## config.mk

```make
export PLATFORM = asap7
export DESIGN_NAME = frame_patch_rmw
export DESIGN_NICKNAME = d
export VERILOG_FILES = /design/src/rtl/frame_cfg_pkg.sv /design/src/rtl/frame_buffer.sv /design/src/rtl/frame_patch_rmw.sv
export SDC_FILE = /design/constraint.sdc
export NUM_CORES = 2
export LEC_CHECK = 0
export BUFFER_PORTS_ARGS = -buffer_cell BUFx2_ASAP7_75t_R
export CAP_MARGIN = 30
export CORE_MARGIN = 1
export CORE_UTILIZATION = 45
export CORNER = WC
export CTS_BUF_LIST = BUFx4_ASAP7_75t_R BUFx8_ASAP7_75t_R
export DETAILED_ROUTE_END_ITERATION = 12
export SYNTH_ARGS = -nofsm -noshare
export SYNTH_HDL_FRONTEND = slang
export SYNTH_SLANG_ARGS = --single-unit
```

## constraint.sdc

```tcl
# times in ps, capacitances in fF
create_clock -name Clk -period 1300 [get_ports Clk]
set_input_delay 195 -clock Clk [delete_from_list [all_inputs] [get_ports Clk]]
set_output_delay 195 -clock Clk [all_outputs]
set_load 5 [all_outputs]
```

## src/rtl/frame_cfg_pkg.sv

```systemverilog
// rtl/frame_cfg_pkg.sv - shared frame geometry, RMW state encoding and FAR field layout
package frame_cfg_pkg;

  localparam int FRAME_WORDS_DEF = 101;
  localparam int PAD_WORDS_DEF   = 101;
  localparam int TIMEOUT_DEF     = 4096;

  typedef enum logic [2:0] {
    ST_IDLE,
    ST_RD_REQ,
    ST_CAPTURE,
    ST_PATCH,
    ST_WR_REQ,
    ST_WRITE,
    ST_DONE
  } rmw_state_e;

  // Frame address layout, common with the LUT-to-frame-address stage.
  typedef struct packed {
    logic [5:0] reserved;
    logic [2:0] block_type;
    logic       top;
    logic [4:0] hclk_row;
    logic [9:0] major;
    logic [6:0] minor;
  } far_t;

  function automatic logic [31:0] merge_half(input logic [31:0] word,
                                             input logic [15:0] half,
                                             input logic        msb);
    return msb ? {half, word[15:0]} : {word[31:16], half};
  endfunction

endpackage

```

## src/rtl/frame_buffer.sv

```systemverilog
// rtl/frame_buffer.sv - one-frame word store, single write port, combinational read
module frame_buffer
  import frame_cfg_pkg::*;
#(
  parameter int DEPTH = FRAME_WORDS_DEF,
  parameter int AW    = $clog2(FRAME_WORDS_DEF)
) (
  input  logic          Clk,
  input  logic          we,
  input  logic [AW-1:0] waddr,
  input  logic [31:0]   wdata,
  input  logic [AW-1:0] raddr,
  output logic [31:0]   rdata
);

  logic [31:0] mem [DEPTH];

  always_ff @(posedge Clk) begin
    if (we) begin
      mem[waddr] <= wdata;
    end
  end

  assign rdata = mem[raddr];

endmodule

```

## src/rtl/frame_patch_rmw.sv

```systemverilog
// rtl/frame_patch_rmw.sv - fetch a configuration frame, patch one LUT half-word, write it back
module frame_patch_rmw
  import frame_cfg_pkg::*;
#(
  parameter int FRAME_WORDS = FRAME_WORDS_DEF,
  parameter int PAD_WORDS   = PAD_WORDS_DEF,
  parameter int TIMEOUT     = TIMEOUT_DEF
) (
  input  logic        Clk,
  input  logic        Reset,
  input  logic        far_valid,
  input  logic [31:0] far,
  input  logic [7:0]  word_offset,
  input  logic        msb_lsb,
  input  logic [15:0] patch_data,
  output logic        busy,
  output logic        rd_req,
  output logic [31:0] rd_far,
  input  logic        rd_ack,
  input  logic        rd_valid,
  input  logic [31:0] rd_data,
  output logic        wr_req,
  output logic [31:0] wr_far,
  input  logic        wr_ack,
  output logic        wr_valid,
  output logic [31:0] wr_data,
  output logic        wr_last,
  input  logic        wr_ready,
  output logic        done,
  output logic        error
);

  localparam int AW = $clog2(FRAME_WORDS);
  localparam int CW = $clog2(PAD_WORDS + FRAME_WORDS + 1);
  localparam int TW = $clog2(TIMEOUT + 1);

  rmw_state_e    state_q, state_d;
  logic [31:0]   far_q, far_d;
  logic [AW-1:0] offset_q, offset_d;
  logic          msb_q, msb_d;
  logic [15:0]   patch_q, patch_d;
  logic [CW-1:0] cnt_q, cnt_d;
  logic [TW-1:0] tmo_q, tmo_d;
  logic [AW-1:0] idx_q, idx_d;
  logic          err_q, err_d;

  logic          buf_we;
  logic [AW-1:0] buf_waddr;
  logic [31:0]   buf_wdata;
  logic [AW-1:0] buf_raddr;
  logic [31:0]   buf_rdata;

  frame_buffer #(
    .DEPTH (FRAME_WORDS),
    .AW    (AW)
  ) u_frame_buffer (
    .Clk   (Clk),
    .we    (buf_we),
    .waddr (buf_waddr),
    .wdata (buf_wdata),
    .raddr (buf_raddr),
    .rdata (buf_rdata)
  );

  always_comb begin
    state_d   = state_q;
    far_d     = far_q;
    offset_d  = offset_q;
    msb_d     = msb_q;
    patch_d   = patch_q;
    cnt_d     = cnt_q;
    tmo_d     = tmo_q;
    idx_d     = idx_q;
    err_d     = err_q;
    buf_we    = 1'b0;
    buf_waddr = '0;
    buf_wdata = '0;
    // The read port serves the patch merge in PATCH and the stream otherwise.
    buf_raddr = (state_q == ST_PATCH) ? offset_q : idx_q;

    busy     = (state_q != ST_IDLE);
    rd_req   = (state_q == ST_RD_REQ);
    wr_req   = (state_q == ST_WR_REQ);
    wr_valid = (state_q == ST_WRITE);
    wr_data  = buf_rdata;
    wr_last  = (state_q == ST_WRITE) && (idx_q == AW'(FRAME_WORDS - 1));
    done     = (state_q == ST_DONE);
    error    = (state_q == ST_DONE) && err_q;
    rd_far   = far_q;
    wr_far   = far_q;

    case (state_q)
      ST_IDLE: begin
        if (far_valid) begin
          far_d    = far;
          offset_d = word_offset[AW-1:0];
          msb_d    = msb_lsb;
          patch_d  = patch_data;
          if (32'(word_offset) >= 32'(FRAME_WORDS)) begin
            err_d   = 1'b1;
            state_d = ST_DONE;
          end else begin
            err_d   = 1'b0;
            state_d = ST_RD_REQ;
          end
        end
      end
      ST_RD_REQ: begin
        if (rd_ack) begin
          cnt_d   = '0;
          tmo_d   = '0;
          state_d = ST_CAPTURE;
        end
      end
      ST_CAPTURE: begin
        if (rd_valid) begin
          tmo_d = '0;
          cnt_d = cnt_q + CW'(1);
          // Leading pad-frame beats are counted but never stored.
          if (cnt_q >= CW'(PAD_WORDS)) begin
            buf_we    = 1'b1;
            buf_waddr = AW'(cnt_q - CW'(PAD_WORDS));
            buf_wdata = rd_data;
          end
          if (cnt_q == CW'(PAD_WORDS + FRAME_WORDS - 1)) begin
            state_d = ST_PATCH;
          end
        end else if (tmo_q == TW'(TIMEOUT - 1)) begin
          err_d   = 1'b1;
          state_d = ST_DONE;
        end else begin
          tmo_d = tmo_q + TW'(1);
        end
      end
      ST_PATCH: begin
        buf_we    = 1'b1;
        buf_waddr = offset_q;
        buf_wdata = merge_half(buf_rdata, patch_q, msb_q);
        state_d   = ST_WR_REQ;
      end
      ST_WR_REQ: begin
        if (wr_ack) begin
          idx_d   = '0;
          state_d = ST_WRITE;
        end
      end
      ST_WRITE: begin
        if (wr_ready) begin
          if (idx_q == AW'(FRAME_WORDS - 1)) begin
            err_d   = 1'b0;
            state_d = ST_DONE;
          end else begin
            idx_d = idx_q + AW'(1);
          end
        end
      end
      ST_DONE: begin
        state_d = ST_IDLE;
      end
      default: begin
        state_d = ST_IDLE;
      end
    endcase
  end

  always_ff @(posedge Clk) begin
    if (Reset) begin
      state_q  <= ST_IDLE;
      far_q    <= '0;
      offset_q <= '0;
      msb_q    <= 1'b0;
      patch_q  <= '0;
      cnt_q    <= '0;
      tmo_q    <= '0;
      idx_q    <= '0;
      err_q    <= 1'b0;
    end else begin
      state_q  <= state_d;
      far_q    <= far_d;
      offset_q <= offset_d;
      msb_q    <= msb_d;
      patch_q  <= patch_d;
      cnt_q    <= cnt_d;
      tmo_q    <= tmo_d;
      idx_q    <= idx_d;
      err_q    <= err_d;
    end
  end

endmodule
```

Yosys cells after proc, flatten, opt, wreduce, memory -nomap -nowiden
Memory sizes are Yosys's and may differ from the RTL's.
Index checks and enable logic that the tools add are counted.
W data, S select, Z words.

word-level totals
  register bits = 88
  bits in writable memories = 3232
  latch bits = 0
  ROM bits = 0
  word-level logic and storage cells = 91
  output and inout port bits = 103
  memories kept = 1

memory list
  name                words  bits a word  rd ports  clocked after Yosys merged registers in  write ports  RTL line            RTL
  u_frame_buffer.mem  101    32           1         0                                        1            frame_buffer.sv:16  logic [31:0] mem [DEPTH];

operators by class
  shift-type cells = 0
  $mul = 0
  magnitude comparators = 2
  div/mod/pow operators = 0
  bitwise operators = 0
  equal/unequal tests = 21
  $add $sub $neg = 4
  mux-type cells = 41
  reduce and logical (&&, ||, !) cells = 13

operators with widths
  cell                     number
  $mux W32                 3
  $pmux W32 S2             1
  $mux W7                  6
  $mux W13                 3
  $pmux W7 S2              2
  $mux W3                  9
  $pmux W13 S2             1
  $pmux W3 S6              1
  $ge A8 B7 Y1 const B     2
  $mux W8                  2
  $pmux W8 S2              1
  $add A13 B1 Y13 const B  1
  $eq A13 B12 Y1 const B   1
  $mux W1                  10
  $ne A2 B2 Y1 const B     5
  $eq A3 B3 Y1 const B     3
  $ne A3 B3 Y1 const B     3
  $add A8 B1 Y8 const B    1
  $eq A8 B8 Y1 const B     1
  $ne A2 B1 Y1 const B     4
  $add A7 B1 Y7 const B    1
  $eq A7 B7 Y1 const B     1
  $reduce_and A7 Y1        1
  $sub A7 B7 Y7 const B    1
  12 further kinds         17

Logic depth before layout (Yosys ltp)
  depth after elaboration = 6
  gate-level depth with buffers = 16
  depth with buffers taken out = 10

Cells and area by module
A second synthesis with hierarchy kept.

second synthesis, totals
  cell total of the unflattened synthesis = 17852
  area, all modules = 2239.619 µm²

by module, submodules not included
  module           area each (µm²)  sequential area each (µm²)  cells an instance  instances
  frame_buffer     2155.391         942.451                     17101              1
  frame_patch_rmw  84.229           25.661                      751                1

Least setup slack after synthesis
Ideal clock, no wire load.

  path type = flip-flop to output port
  start = register offset_q[1]
  end = output wr_data[19]
  data required time = 1105.0 ps
  arrival time = 635.4 ps
  stages on the path, launching flop included = 13
  slack = 469.6 ps
  buffers on the path = 4
  path through = DFFHQNx1 > INVx1 > OR4x1 > BUFx2 > AND2x2 > BUFx2 > BUFx3 > BUFx2 > AO21x1 > AO21x1 > AO33x2 > OAI21x1 > AND3x1

between the ends
  word-level cells in the longest chain between the ends = 2

RTL lines
  what                      RTL line                RTL
  start: declaration        frame_patch_rmw.sv:39   logic [AW-1:0] offset_q, offset_d;
  start signal: assignment  frame_patch_rmw.sv:180  offset_q <= offset_d;
  $mux W7                   frame_patch_rmw.sv:79   buf_raddr = (state_q == ST_PATCH) ? offset_q : idx_q;
  $mem_v2 Z101 W32          n/a
  end: declaration          frame_patch_rmw.sv:26   output logic [31:0] wr_data,

No other way between the ends.

Worst setup path after layout
  start = register state_q[0]
  end = output wr_data[1]

between the ends
  word-level cells in the longest chain between the ends = 3

RTL lines
  what                      RTL line                RTL
  start: declaration        frame_patch_rmw.sv:37   rmw_state_e state_q, state_d;
  start signal: assignment  frame_patch_rmw.sv:178  state_q <= state_d;
  $eq A3 B2 Y1              frame_patch_rmw.sv:79
  $mux W7                   frame_patch_rmw.sv:79
  $mem_v2 Z101 W32          n/a

No other way between the ends.

==> impl_metrics.ini <==
[synthesis]
synth.area.top_cells = DFFHQNx1 40%, AO21x1 14%, NOR2x1 12%, AND3x1 5.9%, BUFx2 5.7%
ys_seq_area_share_pct = 40.4
synth_cells = 18400
syn_area_um2 = 2400
synth_flop_cell = DFFHQNx1
yosysTopAreaCellShare_pct = 40.4
synth_cell_types = 41
syn_nets = 18500
postSynthAreaPerCell_um2 = 0.130
synthArstFlopShare_pct = 0
synth_top_area_cell = DFFHQNx1
ys_ff_latch = 3320
ys_warn_count = 1

[place]
hpwlAfterDp_mm = 43.7
place_area_um2 = 2340
place.gp.congestion = 0.592
dp_slack_ps = 115
port_buffers = 198

[worst_setup_path]
critical_path_arrival_ps = 1091
path_delay_family = buffers and inverters
reg2reg_depth = 14
path_cells = BUFx10, OR4x2, BUFx6f, BUFx3, BUFx6f, AND3x1, OA33x2, OA221x2, AO21x1, AOI211x1, BUFx2, OR2x2, BUFx2
critical_path_class = reg -> out
r2r_end = u_frame_buffer.mem[72][3]
cp_num_buf_inv = 6
worstPathRequired_ps = 1105
startpoint_type = flop
critPathSlowestCell = DFFHQNx2
endpoint_kind = primary output
timing.rr.start = state_q[0]
worstPathMaxFanout = 82
r2r_slack_ps = 177
slowest_delay_ps = 104

[clocking]
cts_sinks = 3320
clock_latency_ps = 210
clk_path_buf_depth = 4
root_buffer = BUFx8
clk_pin_slew_ps = 23
cts_tree = done
cts_made_buffers = 415
htreeDepth = 5

[detailed_routing]
ant_nets = 0
vias = 175000
wl_m3_mm = 32.6
viasPerCell = 9.31
drt_iter0_drc = 4507
drt_wl_total_mm = 70.8
first_pass_iters = 5
wl_m4_mm = 9.05
wl_per_cell_um = 3.76
wl_m2_mm = 27.2
drc = 0

[floorplanning]
die_height_um = 75.0
core_area_um2 = 5290
die_area_um2 = 5620
start_util_pct = 45.2
die_x_um = 75.0
io_pins = 199
std_cell_rows = 269

[layout]
final_common_cell = AO21x1
drive_above_1_share_pct = 22.4
fin_area_um2 = 2460
final_cell_mix = 3,765 x AO21x1, 3,315 x DFFHQNx1, 3,287 x NOR2x1
diodes = 0
n_fill_cell = 26400
multi_input_area_um2 = 1250
area_delta_synth_final_pct = 2.87
area.sequential_um2 = 968
layout.nets = 17800

[worst_hold_path]
worstHoldStart = far[2]
hold_end = rd_far[2]
hp-class = in -> reg
hold_path_depth = 2

[run_status]
outcome = completed

[sta]
slew_headroom_pct = 1.88
final.setup.tns_ps = 0
hold_violations = 0
clock.fmax_mhz = 778
period_minus_slack_ps = 1286
rsz0062_at_grt = yes
min_period_over_period_pct = 98.9
tightest_slew_ps = 314
slew_violations = 0
finalSetupViolations = 0
fin_ws_ps = 14.3
fin_worst_skew_ps = 20.0
hold_slack_ps = 38.3

[global_routing]
grt_overflow = 0
grt_max_degree = 93
grt_pass1_wl_mm = 98.7
first_global_vias = 148000
grt_usage_pct = 14.4

[power]
p_leak_uw = 33.6
p_per_area_nw_per_um2 = 2470
ir_drop_mv = 1.60

[run]
max_cap_violations = 0
-- flip-flops by register name, summed over array words and instances, names as in the netlist --
name,count
offset_q,7
patch_q,16
rd_far,32
idx_q,7
cnt_q,8
u_frame_buffer.mem,3232
msb_q,1
err_q,1
tmo_q,13
state_q,3
-- worst max-delay path by stage --
stage / start / to / slack (ps) / cells past startpoint
6_report: state_q[0] / wr_data[1] / 14 / 13
5_1_grt: offset_q[0] / wr_data[12] / -7 / 11
3_3_place_gp: state_q[0] / u_frame_buffer.mem[84][4] / 124 / 12
2_1_floorplan: offset_q[1] / wr_data[19] / 470 / 12
3_5_place_dp: state_q[0] / u_frame_buffer.mem[84][4] / 115 / 12
4_1_cts: state_q[0] / wr_data[6] / 0.2 / 11
-- repair_timing --
action                     CTS  global route
setup buffers               33             5
resized for setup           53            54
pin swaps                   13            12
hold endpoints to repair     4             0
cloned                       1             0
setup endpoints to repair   32            32
hold buffers                 4             0
-- power by group --
| part | internal, µW | total, µW | switching, µW |
|---|---|---|---|
| Combinational | 455 | 1390 | 913 |
| Clock | 1250 | 2150 | 897 |
| Sequential | 2490 | 2550 | 46.7 |
| Total | 4200 | 6090 | 1860 |
-- through the flow --
step	power, µW	utilization [%]	cells
after floorplan	3700	-	18400
after global placement	3980	44.2	18000
after detailed placement	3980	44.2	18000
after CTS	6070	46.5	18800
after global routing	6220	46.5	18800
final	6090	46.5	18800
-- synthesized netlist by cell type, types with 103 or more instances --
cell type	instances
AND2x2	606
AND3x1	1617
AO21x1	3770
AOI211x1	712
AOI21x1	114
BUFx2	1870
BUFx3	273
DFFHQNx1	3320
INVx1	289
NAND2x1	413
NOR2x1	3287
OA211x2	541
OA21x2	518
OA33x2	343
OAI21x1	103
OR3x1	139
-- area by class of cell --
cell class / count / area share [%]
clock inverters: 66 / 0.227
inverters: 293 / 0.530
repair buffers: 976 / 3.72
clock buffers: 679 / 4.40
flip-flops and latches: 3320 / 39.3
well taps: 809 / 0.957
multi-input cells: 12700 / 50.9
-- cell families after synthesis --
kind of cell,synth area share [%]
buffers and inverters,7.30
AO/OA/AOI/OAI,29.2
XOR/XNOR,0.0803
AND/OR/NAND/NOR,23.0
flip-flops,40.4
-- worst reg2reg max path: cells and delay by family (launching register included) --
kind	cells	stage delay [ps]
and+or+nand+nor	2	243
buffers and inverters	6	370
DFF	1	104
AOI/OAI and AO/OA	6	375
-- routing by layer --
metal	GRT usage (%)	vias up	share of wire [%]
M1	-	62900	-
M2	34.9	99400	38
M3	28.1	11800	46
M4	4.87	1141	13
M5	2.58	10	2.9
M6	0	0	0.016
M7	0	-	0
No activity file was read; power rests on OpenSTA's default activity.
